[src/rtl/ula_control_fsm.sv]
// Multi-cycle control unit: captures an instruction on Run in T0, sequences T1..T3 datapath enables and the ULA opcode.
// Latency: Done one cycle after the Run edge for MV/MVI/MVNZ/illegal, three cycles for ALU ops.
// Backpressure: Run is sampled only in T0; it is ignored while an instruction is in flight.
module ula_control_fsm #(
    parameter int DATA_W = 16,
    parameter int NREG   = 8
) (
    input  logic              Clock,
    input  logic              Reset,
    input  logic              Run,
    input  logic [DATA_W-1:0] DIN,
    input  logic              G_nz,
    output logic              IRin,
    output logic [NREG-1:0]   Rin,
    output logic [NREG-1:0]   Rout,
    output logic              Ain,
    output logic              Gin,
    output logic              Gout,
    output logic              DINout,
    output logic [3:0]        operacao,
    output logic              Done
);

    localparam logic [1:0] T0 = 2'd0;
    localparam logic [1:0] T1 = 2'd1;
    localparam logic [1:0] T2 = 2'd2;
    localparam logic [1:0] T3 = 2'd3;

    localparam logic [3:0] OP_MV   = 4'b0000;
    localparam logic [3:0] OP_MVI  = 4'b0001;
    localparam logic [3:0] OP_MVNZ = 4'b0010;
    localparam logic [3:0] OP_ADD  = 4'b0101;
    localparam logic [3:0] OP_SUB  = 4'b0110;
    localparam logic [3:0] OP_OR   = 4'b0111;
    localparam logic [3:0] OP_SLT  = 4'b1000;
    localparam logic [3:0] OP_SRL  = 4'b1001;
    localparam logic [3:0] OP_SLL  = 4'b1010;

    logic [1:0]        state;
    logic [1:0]        state_nxt;
    logic [DATA_W-1:0] ir;
    logic [3:0]        op;
    logic [2:0]        rx;
    logic [2:0]        ry;
    logic              is_alu;
    logic              unused_ir;

    assign op        = ir[15:12];
    assign rx        = ir[11:9];
    assign ry        = ir[8:6];
    assign unused_ir = ^ir[5:0];

    function automatic logic [NREG-1:0] sel(input logic [2:0] idx);
        sel      = '0;
        sel[idx] = 1'b1;
    endfunction

    always_comb begin
        case (op)
            OP_ADD, OP_SUB, OP_OR, OP_SLT, OP_SRL, OP_SLL: is_alu = 1'b1;
            default:                                       is_alu = 1'b0;
        endcase
    end

    always_ff @(posedge Clock) begin
        if (Reset) begin
            state <= T0;
            ir    <= '0;
        end else begin
            state <= state_nxt;
            if (state == T0 && Run)
                ir <= DIN;
        end
    end

    always_comb begin
        state_nxt = state;
        case (state)
            T0:      state_nxt = Run ? T1 : T0;
            T1:      state_nxt = is_alu ? T2 : T0;
            T2:      state_nxt = T3;
            default: state_nxt = T0;
        endcase
    end

    // Outputs are forced low while Reset is high so an aborted instruction emits nothing more.
    always_comb begin
        IRin     = 1'b0;
        Rin      = '0;
        Rout     = '0;
        Ain      = 1'b0;
        Gin      = 1'b0;
        Gout     = 1'b0;
        DINout   = 1'b0;
        operacao = 4'b0000;
        Done     = 1'b0;
        if (!Reset) begin
            case (state)
                T0: IRin = Run;
                T1: begin
                    case (op)
                        OP_MV: begin
                            Rout = sel(ry);
                            Rin  = sel(rx);
                            Done = 1'b1;
                        end
                        OP_MVI: begin
                            DINout = 1'b1;
                            Rin    = sel(rx);
                            Done   = 1'b1;
                        end
                        OP_MVNZ: begin
                            if (G_nz) begin
                                Rout = sel(ry);
                                Rin  = sel(rx);
                            end
                            Done = 1'b1;
                        end
                        default: begin
                            if (is_alu) begin
                                Rout = sel(rx);
                                Ain  = 1'b1;
                            end else begin
                                Done = 1'b1;
                            end
                        end
                    endcase
                end
                T2: begin
                    Rout     = sel(ry);
                    Gin      = 1'b1;
                    operacao = op;
                end
                default: begin
                    Gout = 1'b1;
                    Rin  = sel(rx);
                    Done = 1'b1;
                end
            endcase
        end
    end

endmodule

[config.mk]
export PLATFORM = asap7
export DESIGN_NAME = ula_control_fsm
export DESIGN_NICKNAME = d
export VERILOG_FILES = /design/src/rtl/ula_control_fsm.sv
export SDC_FILE = /design/constraint.sdc
export NUM_CORES = 1
export LEC_CHECK = 0
export BUFFER_PORTS_ARGS = -buffer_cell BUFx2_ASAP7_75t_R
export CAP_MARGIN = 20
export CORE_MARGIN = 0.5
export CORE_UTILIZATION = 40
export CORNER = BC
export CTS_BUF_LIST = BUFx4_ASAP7_75t_R
export CTS_CLUSTER_DIAMETER = 5
export DETAILED_ROUTE_END_ITERATION = 7
export PLACE_DENSITY = 0.81
export SYNTH_ARGS = -nofsm -noshare
export SYNTH_HDL_FRONTEND = slang
export SYNTH_SLANG_ARGS = --single-unit
[constraint.sdc]
# times in ps, capacitances in fF
create_clock -name Clock -period 400 [get_ports Clock]
set_input_delay 60 -clock Clock [delete_from_list [all_inputs] [get_ports Clock]]
set_output_delay 60 -clock Clock [all_outputs]
set_load 2 [all_outputs]
==> flow_summary.yaml, run 1 <==
logic_synthesis:
  ys_types: 22
  synthSimpleGateAreaFrac: 0.3366
  yosysTopAreaCell: "DFFHQNx1"
  synth_area_leaders: "DFFHQNx1 30%, OA211x2 12%, AND3x1 8.1%"
  synth_xor_area_frac: 0
  synth.net_count: 123
  yosysSeqAreaShare: 0.2959
  ys_warn_count: 1
  synthAdderAreaFrac: 0
  synth_compound_area_frac: 0.2651
  synth_area_sq_um: 11.82
  syn_area_per_cell_sq_um: 0.1148
  yosysTopAreaCellShare: 0.2959
  synth_comb_area_leader: "simple AND/OR/NAND/NOR gates"
  synthCells: 103
  synthArstFlopShare: 0
  synth_flop_cell: "DFFHQNx1"
  ys_ff_latch: 12
  synth.top_cells.by_count: "12 x DFFHQNx1, 12 x OA211x2, 11 x AND3x1, 11 x INVx1, 10 x NAND2x1"
cts:
  cts_made_buffers: 3
  cts-hold-fix-buffers: 0
  cts_resized: 0
  htreeDepth: 1
  clk_latency_ps: 36
  cts_num_sinks: 12
  cts_buffer_depth: 2
  cts_tree: "built"
  root_buffer: "BUFx4"
  post-cts-setup-buffers: 0
  path_clk_slew_ps: 13
die:
  initial_core_util: 0.4311
  dieArea_sq_um: 41.42
  pin_count: 46
  die_x_um: 6.436
  num_rows: 19
  die_y_um: 6.436
  coreArea_sq_um: 27.43
worst_setup_path:
  worstSetupPathType: "register to output port"
  worstPathArrival_ps: 210
  critPathRequiredTime_ps: 340
  startpoint_type: "register"
  cp-end-kind: "output port"
  critPathMaxFanout: 21
timing:
  fmax_ghz: 3.707
  fin_tns_setup_ps: 0
  setup_slack_ps: 130.2
  rsz0062_at_grt: "false"
  tightest_slew_ps: 129.6
  skew_ps: 1.169
  max-slew-margin-rel: 0.5950
  fin_crit_sh: 0.6745
  hold_viol: 0
  setup_violations: 0
  min_period_ps: 269.8
  maxSlewViolCount: 0
final_layout:
  fin_nets: 161
  n_antenna_cell: 0
  syn_to_final_growth_pct: 31.45
  fin_area_sq_um: 15.54
  layout-drive-gt1-share: 0.5071
  final_cells: 178
global_route:
  grt_pass1_vias: 1010
  grt_usage: 0.07145
  grt_max_degree: 22
  gr-total-overflow: 0
  grt_first_pass_wirelength_um: 389
route:
  first_pass_iters: 2
  wl_um: 236
  wl_m4_um: 25
  antenna_left: 0
  wl_m2_um: 84
  routed_via_density: 6.129
  drtIter0Drc: 26
  m3_length_um: 113
  drc: 0
  wl_per_cell_um: 1.326
  vias: 1091
pwr:
  ir_drop_mv: 2.760
  p_leak_nw: 9.708
  power-per-cell-area_nw_per_um2: 8093
status:
  status: "complete, no violations"
run:
  maxCapViolations: 0
placement:
  dp_slack_ps: 157.7
  gp_congestion: 0.4714
  dpl_cell_area_sq_um: 15.18
  place_hpwl_um: 188.2
  port_buffers: 39
  dpl.cell_count: 174
hold_path:
  min_path_type: "primary input to register"
-- critical path, stage by stage (launching register included) --
cell	delay [ps]
DFFHQNx1	53
INVx1	13
OR3x1	65
NOR2x1	20
BUFx2	19
-- flip-flops by register name, summed over array words and instances, names as in the netlist --
signal	count
ir	10
state	2
-- cell families after synthesis --
group,Yosys count
AOI/OAI and AO/OA,27
buffers and inverters,19
and+or+nand+nor,45
DFF,12
-- path summary, 6_finish.rpt --
check | startpoint | endpoint | slack [ps] | cells after the start
setup / recovery | state[1] | IRin | 130 | 4
hold reg to reg | ir[15] | ir[15] | 61 | 2
hold / removal | DIN[12] | ir[12] | 43 | 2
setup reg to reg | state[1] | ir[11] | 210 | 4
-- layer usage --
metal	part of all wire	up-vias	track usage
M6	0	0	0
M1	-	434	-
M5	0.051	0	0.03226
M3	0.48	87	0.1376
M2	0.36	547	0.1567
M4	0.11	23	0.02530
M7	0	-	0
-- per-stage QoR --
| stage | hold slack, ps | total power, mW | util |
|---|---|---|---|
| finish | 43.06 | 0.1258 | 0.5667 |
| global route | 42.20 | 0.1298 | 0.5667 |
| CTS | 42.81 | 0.1265 | 0.5667 |
| detailed placement | 60.43 | 0.09263 | 0.5534 |
| global placement | 59.82 | 0.09204 | 0.5534 |
| floorplan | 57.93 | 0.08728 | - |
-- report_power, final --
| part | switching, mW | total (mW) | internal (mW) |
|---|---|---|---|
| logic | 0.0159 | 0.0332 | 0.0172 |
| clock network | 0.0156 | 0.0343 | 0.0187 |
| registers | 0.00729 | 0.0583 | 0.0510 |
-- final cells by class --
class / instances / area, sq um
Clock buffer: 3 / 0.3062
Clock inverter: 1 / 0.05832
Fill cell: 156 / 11.88
Inverter: 13 / 0.6124
Multi-Input combinational cell: 72 / 7.115
Sequential cell: 12 / 3.499
Tap cell: 38 / 1.108
Timing Repair Buffer: 39 / 2.843
-- layout by cell type, fill, tap and decap left out --
cell,synthesis,routed
BUFx2,3,39
OR2x4,1,1
AOI211x1,1,1
AND3x1,11,11
AO22x1,2,2
OR3x1,4,4
AND2x2,9,9
INVx1,11,11
NAND2x1,10,10
AND4x1,1,1
OA211x2,12,12
INVx3,1,1
BUFx4,0,3
OA21x2,3,3
NOR2x1,8,8
OAI21x1,1,1
AO32x1,6,6
DFFHQNx1,12,12
AO21x1,2,2
OR2x2,1,1
INVx2,1,2
No activity file was read; power rests on OpenSTA's default activity.
==> run 2: changes to the inputs <==
--- a/config.mk
+++ b/config.mk
@@ -5,6 +5,7 @@
 export SDC_FILE = /design/constraint.sdc
 export NUM_CORES = 1
 export LEC_CHECK = 0
+export ABC_AREA = 1
 export BUFFER_PORTS_ARGS = -buffer_cell BUFx2_ASAP7_75t_R
 export CAP_MARGIN = 20
 export CORE_MARGIN = 0.5
@@ -13,7 +14,7 @@
 export CTS_BUF_LIST = BUFx4_ASAP7_75t_R
 export CTS_CLUSTER_DIAMETER = 5
 export DETAILED_ROUTE_END_ITERATION = 7
-export PLACE_DENSITY = 0.81
+export PLACE_DENSITY = 0.78
 export SYNTH_ARGS = -nofsm -noshare
 export SYNTH_HDL_FRONTEND = slang
 export SYNTH_SLANG_ARGS = --single-unit
==> constraint.sdc (replaced) <==
# times in ps, capacitances in fF
create_clock -name Clock -period 250 [get_ports Clock]
set_input_delay 37.5 -clock Clock [delete_from_list [all_inputs] [get_ports Clock]]
set_output_delay 37.5 -clock Clock [all_outputs]
set_load 2 [all_outputs]
==> flow_summary.yaml, run 2 <==
status:
  status: "complete, no violations"
cts:
  cts_made_buffers: 3
  cts_num_sinks: 12
  cts_tree: "built"
  cts_buffer_depth: 2
  htreeDepth: 1
  root_buffer: "BUFx4"
  clk_latency_ps: 35
  path_clk_slew_ps: 11
pwr:
  p_comb_frac: 0.362
  p_leak_nw: 11.29
  power_switching_uw: 83.28
  p_int_uw: 147.1
  power.total_uw: 230.4
  power-per-cell-area_nw_per_um2: 12210
  ir_drop_mv: 3.206
  p_seq_frac: 0.419
  swShare: 0.3615
  p_clk_frac: 0.220
hold_path:
  hold_depth: 3
  min_path_type: "primary input to register"
  whs_endpoint: "ir[12]"
  min_from: "DIN[12]"
global_route:
  m4_usage: 0.01602
  grt_usage: 0.06989
  grt_pass1_vias: 1179
  gr-total-overflow: 0
  grt_first_pass_wirelength_um: 450
  use_m3: 0.1384
  grt_max_degree: 15
  top_usage_layer: "M2"
  grtUsagem2: 0.1475
final_layout:
  largest_register_ffs: 10
  final_cell_mix: "39 x BUFx2, 18 x INVx1, 16 x NOR2x1"
  final_common_cell: "BUFx2"
  largestRegisters: "ir x10, state x2"
  n_antenna_cell: 0
  layout-drive-gt1-share: 0.4162
  fin_nets: 195
  multi_input_area_sq_um: 9.754
  regArea_sq_um: 3.528
  fillers: 214
  syn_to_final_growth_pct: 25.75
  final_cells: 217
  largest_register: "ir"
timing:
  hold_viol: 0
  maxSlewViolCount: 0
  min_period_ps: 239.9
  setup_violations: 0
  rsz0062_at_grt: "false"
  fmax_ghz: 4.169
  hold_ws_ps: 15.72
  tightest_slew_ps: 56.28
  max-slew-margin-rel: 0.8241
  fin_tns_setup_ps: 0
  skew_ps: 1.021
  fin_crit_sh: 0.9595
route:
  vias: 1249
  first_pass_iters: 2
  wl_um: 271
  drc: 0
  routed_via_density: 5.756
  wl_per_cell_um: 1.249
  antenna_left: 0
  drtIter0Drc: 10
worst_setup_path:
  r2r-start: "state[1]"
  cpLargestDelayFamily: "flip-flops"
  ff2ff_path_depth: 4
  cp_slowest_cell: "DFFHQNx1"
  cp-end-kind: "output port"
  startpoint_type: "register"
  critical_path.max_stage_delay_ps: 48
  crit_chain: "INVx1 > NOR2x1 > NAND2x1 > OAI21x1 > NAND2x1 > OAI21x1 > BUFx2"
  critPathBufInv: 2
  rrSetupSlack_ps: 101
  worstPathArrival_ps: 202
  critPathRequiredTime_ps: 213
  critPathMaxFanout: 6
  worstSetupPathType: "register to output port"
  r2r_end: "ir[14]"
logic_synthesis:
  ys_warn_count: 1
  synth.net_count: 156
  synth.top_cells.by_count: "18 x INVx1, 16 x NOR2x1, 15 x OAI21x1"
  synth_area_leaders: "DFFHQNx1 23%, OAI21x1 12%, OA21x2 9.5%"
  yosysTopAreaCellShare: 0.2332
  yosysTopAreaCell: "DFFHQNx1"
  synthArstFlopShare: 0
  ys_types: 27
  synthCells: 136
  ys_ff_latch: 12
  synth_flop_cell: "DFFHQNx1"
  synth_area_sq_um: 15.00
  syn_area_per_cell_sq_um: 0.1103
  yosysSeqAreaShare: 0.2332
  yosysMostFrequentCell: "INVx1"
die:
  dieArea_sq_um: 50.75
  num_rows: 22
  die_x_um: 7.124
  initial_core_util: 0.4176
  pin_count: 46
  die_y_um: 7.124
  coreArea_sq_um: 35.93
run:
  maxCapViolations: 0
placement:
  dpl.cell_count: 213
  port_buffers: 39
  place_hpwl_um: 236.5
  gp_congestion: 0.4756
run 2: changes by cell type in the layout (fill, tap and decap cells not counted), moves of 4 or more:
cell,previous run,this run
INVx1,11,18
OA211x2,12,0
AO32x1,6,0
OAI21x1,1,15
AOI21x1,0,6
NOR2x1,8,16
OA21x2,3,14
AND2x2,9,3
NAND2x1,10,14
run 2: layout make-up:
type / count / share of cell area
clock buffer: 3 / 0.01623
inverter: 22 / 0.05641
multi-input combinational: 96 / 0.5170
sequential: 12 / 0.1870
tap: 44 / 0.06801
timing repair buffer: 40 / 0.1553
run 2: logic make-up (layout without fill, tap and decap cells):
group,count (synthesis),in the layout,share of synthesized area
AOI/OAI and AO/OA,38,38,0.2828
buffers and inverters,28,65,0.1166
DFF,12,12,0.2332
and+or+nand+nor,58,58,0.3673
run 2: per-stage QoR:
step,util,instance area (sq um),worst slack [ps]
final,0.5252,18.87,10.12
after global placement,0.5134,18.44,33.67
after detailed placement,0.5134,18.44,30.78
after CTS,0.5219,18.75,1.955
after global routing,0.5252,18.87,2.508
after floorplan,-,15.00,66.21
run 2: routing by layer:
metal	part of all wire	routed length [um]
M7	0	0
M6	0	0
M5	0.059	16
M4	0.059	16
M3	0.48	131
M2	0.39	106
run 2: power by group through the flow:
stage	registers, mW	logic (mW)	clock network, mW
floorplan	0.0935	0.0790	0
global placement	0.0984	0.0808	0
detailed placement	0.0987	0.0820	0
CTS	0.0966	0.0821	0.0509
global route	0.0971	0.0870	0.0536
finish	0.0965	0.0833	0.0506
run 2: worst max path at each step:
stage / cells after the start / end / start / slack [ps]
after global placement: 7 / Rout[3] / Reset / 34
after CTS: 7 / Rout[3] / state[0] / 2
final: 7 / Rout[3] / state[1] / 10
after floorplan: 6 / Rout[0] / state[0] / 66
after global routing: 7 / Rout[3] / state[1] / 3
after detailed placement: 7 / Rout[3] / Reset / 31
run 2: worst min-delay path, cell delays in order:
cell,delay [ps]
BUFx2,11
OAI21x1,8
AOI21x1,6
run 2: repair_timing:
item	in CTS	in global routing
resized for setup	0	2
setup buffers	0	1
hold buffers	0	0
setup endpoints to repair	0	13
==> run 3: changes to the inputs <==
==> constraint.sdc (replaced) <==
# times in ps, capacitances in fF
create_clock -name Clock -period 250 [get_ports Clock]
set_input_delay 37.5 -clock Clock [delete_from_list [all_inputs] [get_ports Clock]]
set_output_delay 37.5 -clock Clock [all_outputs]
set_load 5 [all_outputs]
==> flow_summary.yaml, run 3 (synthesis gave the netlist of run 2 again) <==
status:
  status: "complete, no violations"
timing:
  fin_tns_setup_ps: 0
  setup_violations: 0
  setup_slack_ps: 6.657
  hold_viol: 0
  rsz0062_at_grt: "false"
  maxSlewViolCount: 0
  max-slew-margin-rel: 0.8243
  fmax_ghz: 4.109
  tightest_slew_ps: 56.23
  fin_crit_sh: 0.9734
  skew_ps: 1.091
  min_period_ps: 243.3
  hold_ws_ps: 14.62
placement:
  place_hpwl_um: 234
  port_buffers: 39
  dp_slack_ps: 27.06
  gp_congestion: 0.4755
  dpl.cell_count: 213
route:
  drc: 0
  first_pass_iters: 2
  drtIter0Drc: 17
  routed_via_density: 5.583
  vias: 1217
  wl_per_cell_um: 1.271
  antenna_left: 0
  wl_um: 277
hold_path:
  min_path_type: "primary input to register"
  min_from: "DIN[9]"
global_route:
  grt_first_pass_wirelength_um: 468
  grt_pass1_vias: 1177
  grt_usage: 0.07320
  gr-total-overflow: 0
  grt_max_degree: 15
worst_setup_path:
  cp-startpoint: "ir[14]"
  critPathMaxFanout: 7
  critPathRequiredTime_ps: 213
  rrSetupSlack_ps: 101
  cp-end-kind: "output port"
  r2r-start: "state[1]"
  worstPathArrival_ps: 206
  r2r_end: "ir[15]"
  worstSetupPathType: "register to output port"
  startpoint_type: "register"
  crit_end: "Rin[0]"
  ff2ff_path_depth: 4
die:
  initial_core_util: 0.4176
  coreArea_sq_um: 35.93
  die_x_um: 7.124
  die_y_um: 7.124
  dieArea_sq_um: 50.75
  num_rows: 22
  pin_count: 46
pwr:
  ir_drop_mv: 3.320
  p_comb_frac: 0.364
  p_int_uw: 148.5
  p_leak_nw: 11.38
  p_seq_frac: 0.404
  power.total_uw: 239.2
  power-per-cell-area_nw_per_um2: 12620
  power_switching_uw: 90.71
  swShare: 0.3792
  p_clk_frac: 0.232
final_layout:
  final_common_cell: "BUFx2"
  final_cells: 218
  n_antenna_cell: 0
  largest_register_ffs: 10
  largestRegisters: "ir x10, state x2"
  multi_input_area_sq_um: 9.754
  regArea_sq_um: 3.543
  syn_to_final_growth_pct: 26.33
  fillers: 204
  largest_register: "ir"
  final_cell_mix: "39 x BUFx2, 17 x INVx1, 16 x NOR2x1"
  layout-drive-gt1-share: 0.4310
  fin_nets: 195
cts:
  cts_num_sinks: 12
  path_clk_slew_ps: 13
  cts_made_buffers: 3
  cts_tree: "built"
  root_buffer: "BUFx4"
  clk_latency_ps: 36
  cts_buffer_depth: 2
  htreeDepth: 1
run:
  maxCapViolations: 0
run 3: changes by cell type in the layout (fill, tap and decap cells not counted):
cell | previous run | this run
DFFHQNx1 | 10 | 9
INVx2 | 2 | 4
INVx1 | 18 | 17
DFFHQNx2 | 2 | 3
run 3: what timing repair did:
item / CTS / global route
hold buffers: 0 / 0
setup buffers: 0 / 1
gates resized for setup: 1 / 3
setup endpoints to repair: 6 / 13
endpoints found under the hold margin: 0 / 0
run 3: layout make-up:
type	count	share of cell area
inverter	22	0.05692
clock inverter	1	0.003077
timing repair buffer	40	0.1546
sequential	12	0.1869
clock buffer	3	0.01615
multi-input combinational	96	0.5146
tap	44	0.06769
run 3: layer usage:
| metal | GRT usage | vias to the layer above | wire (um) |
|---|---|---|---|
| M1 | - | 518 | - |
| M5 | 0.04395 | 0 | 18 |
| M4 | 0.01939 | 25 | 18 |
| M6 | 0 | 0 | 0 |
| M2 | 0.1577 | 604 | 110 |
| M3 | 0.1384 | 70 | 129 |
| M7 | 0 | - | 0 |
run 3: through the flow:
stage,cell area [sq um],utilization
after floorplan,15.00,-
after global placement,18.44,0.5134
after detailed placement,18.44,0.5134
after CTS,18.82,0.5239
after global routing,18.95,0.5276
final,18.95,0.5276
run 3: worst min-delay path by stage:
| stage | to | slack (ps) | cells after the start |
|---|---|---|---|
| 5_1_grt | ir[9] | 14 | 3 |
| 2_1_floorplan | ir[12] | 40 | 2 |
| 3_3_place_gp | ir[9] | 46 | 1 |
| 3_5_place_dp | ir[9] | 46 | 1 |
| 6_report | ir[9] | 15 | 3 |
| 4_1_cts | ir[9] | 14 | 3 |
run 3: power groups by stage:
stage,logic [mW],clock network (mW),registers (mW)
2_1_floorplan,0.0827,0,0.0935
3_3_place_gp,0.0845,0,0.0984
3_5_place_dp,0.0858,0,0.0987
4_1_cts,0.0860,0.0560,0.0968
5_1_grt,0.0910,0.0587,0.0973
6_report,0.0872,0.0555,0.0966
run 3: critical path, stage by stage, from the launching register on:
cell and delay (ps):
DFFHQNx1 58, AND2x4 27, AO21x2 21, OAI21x1 28, NOR2x1 12, BUFx2 21
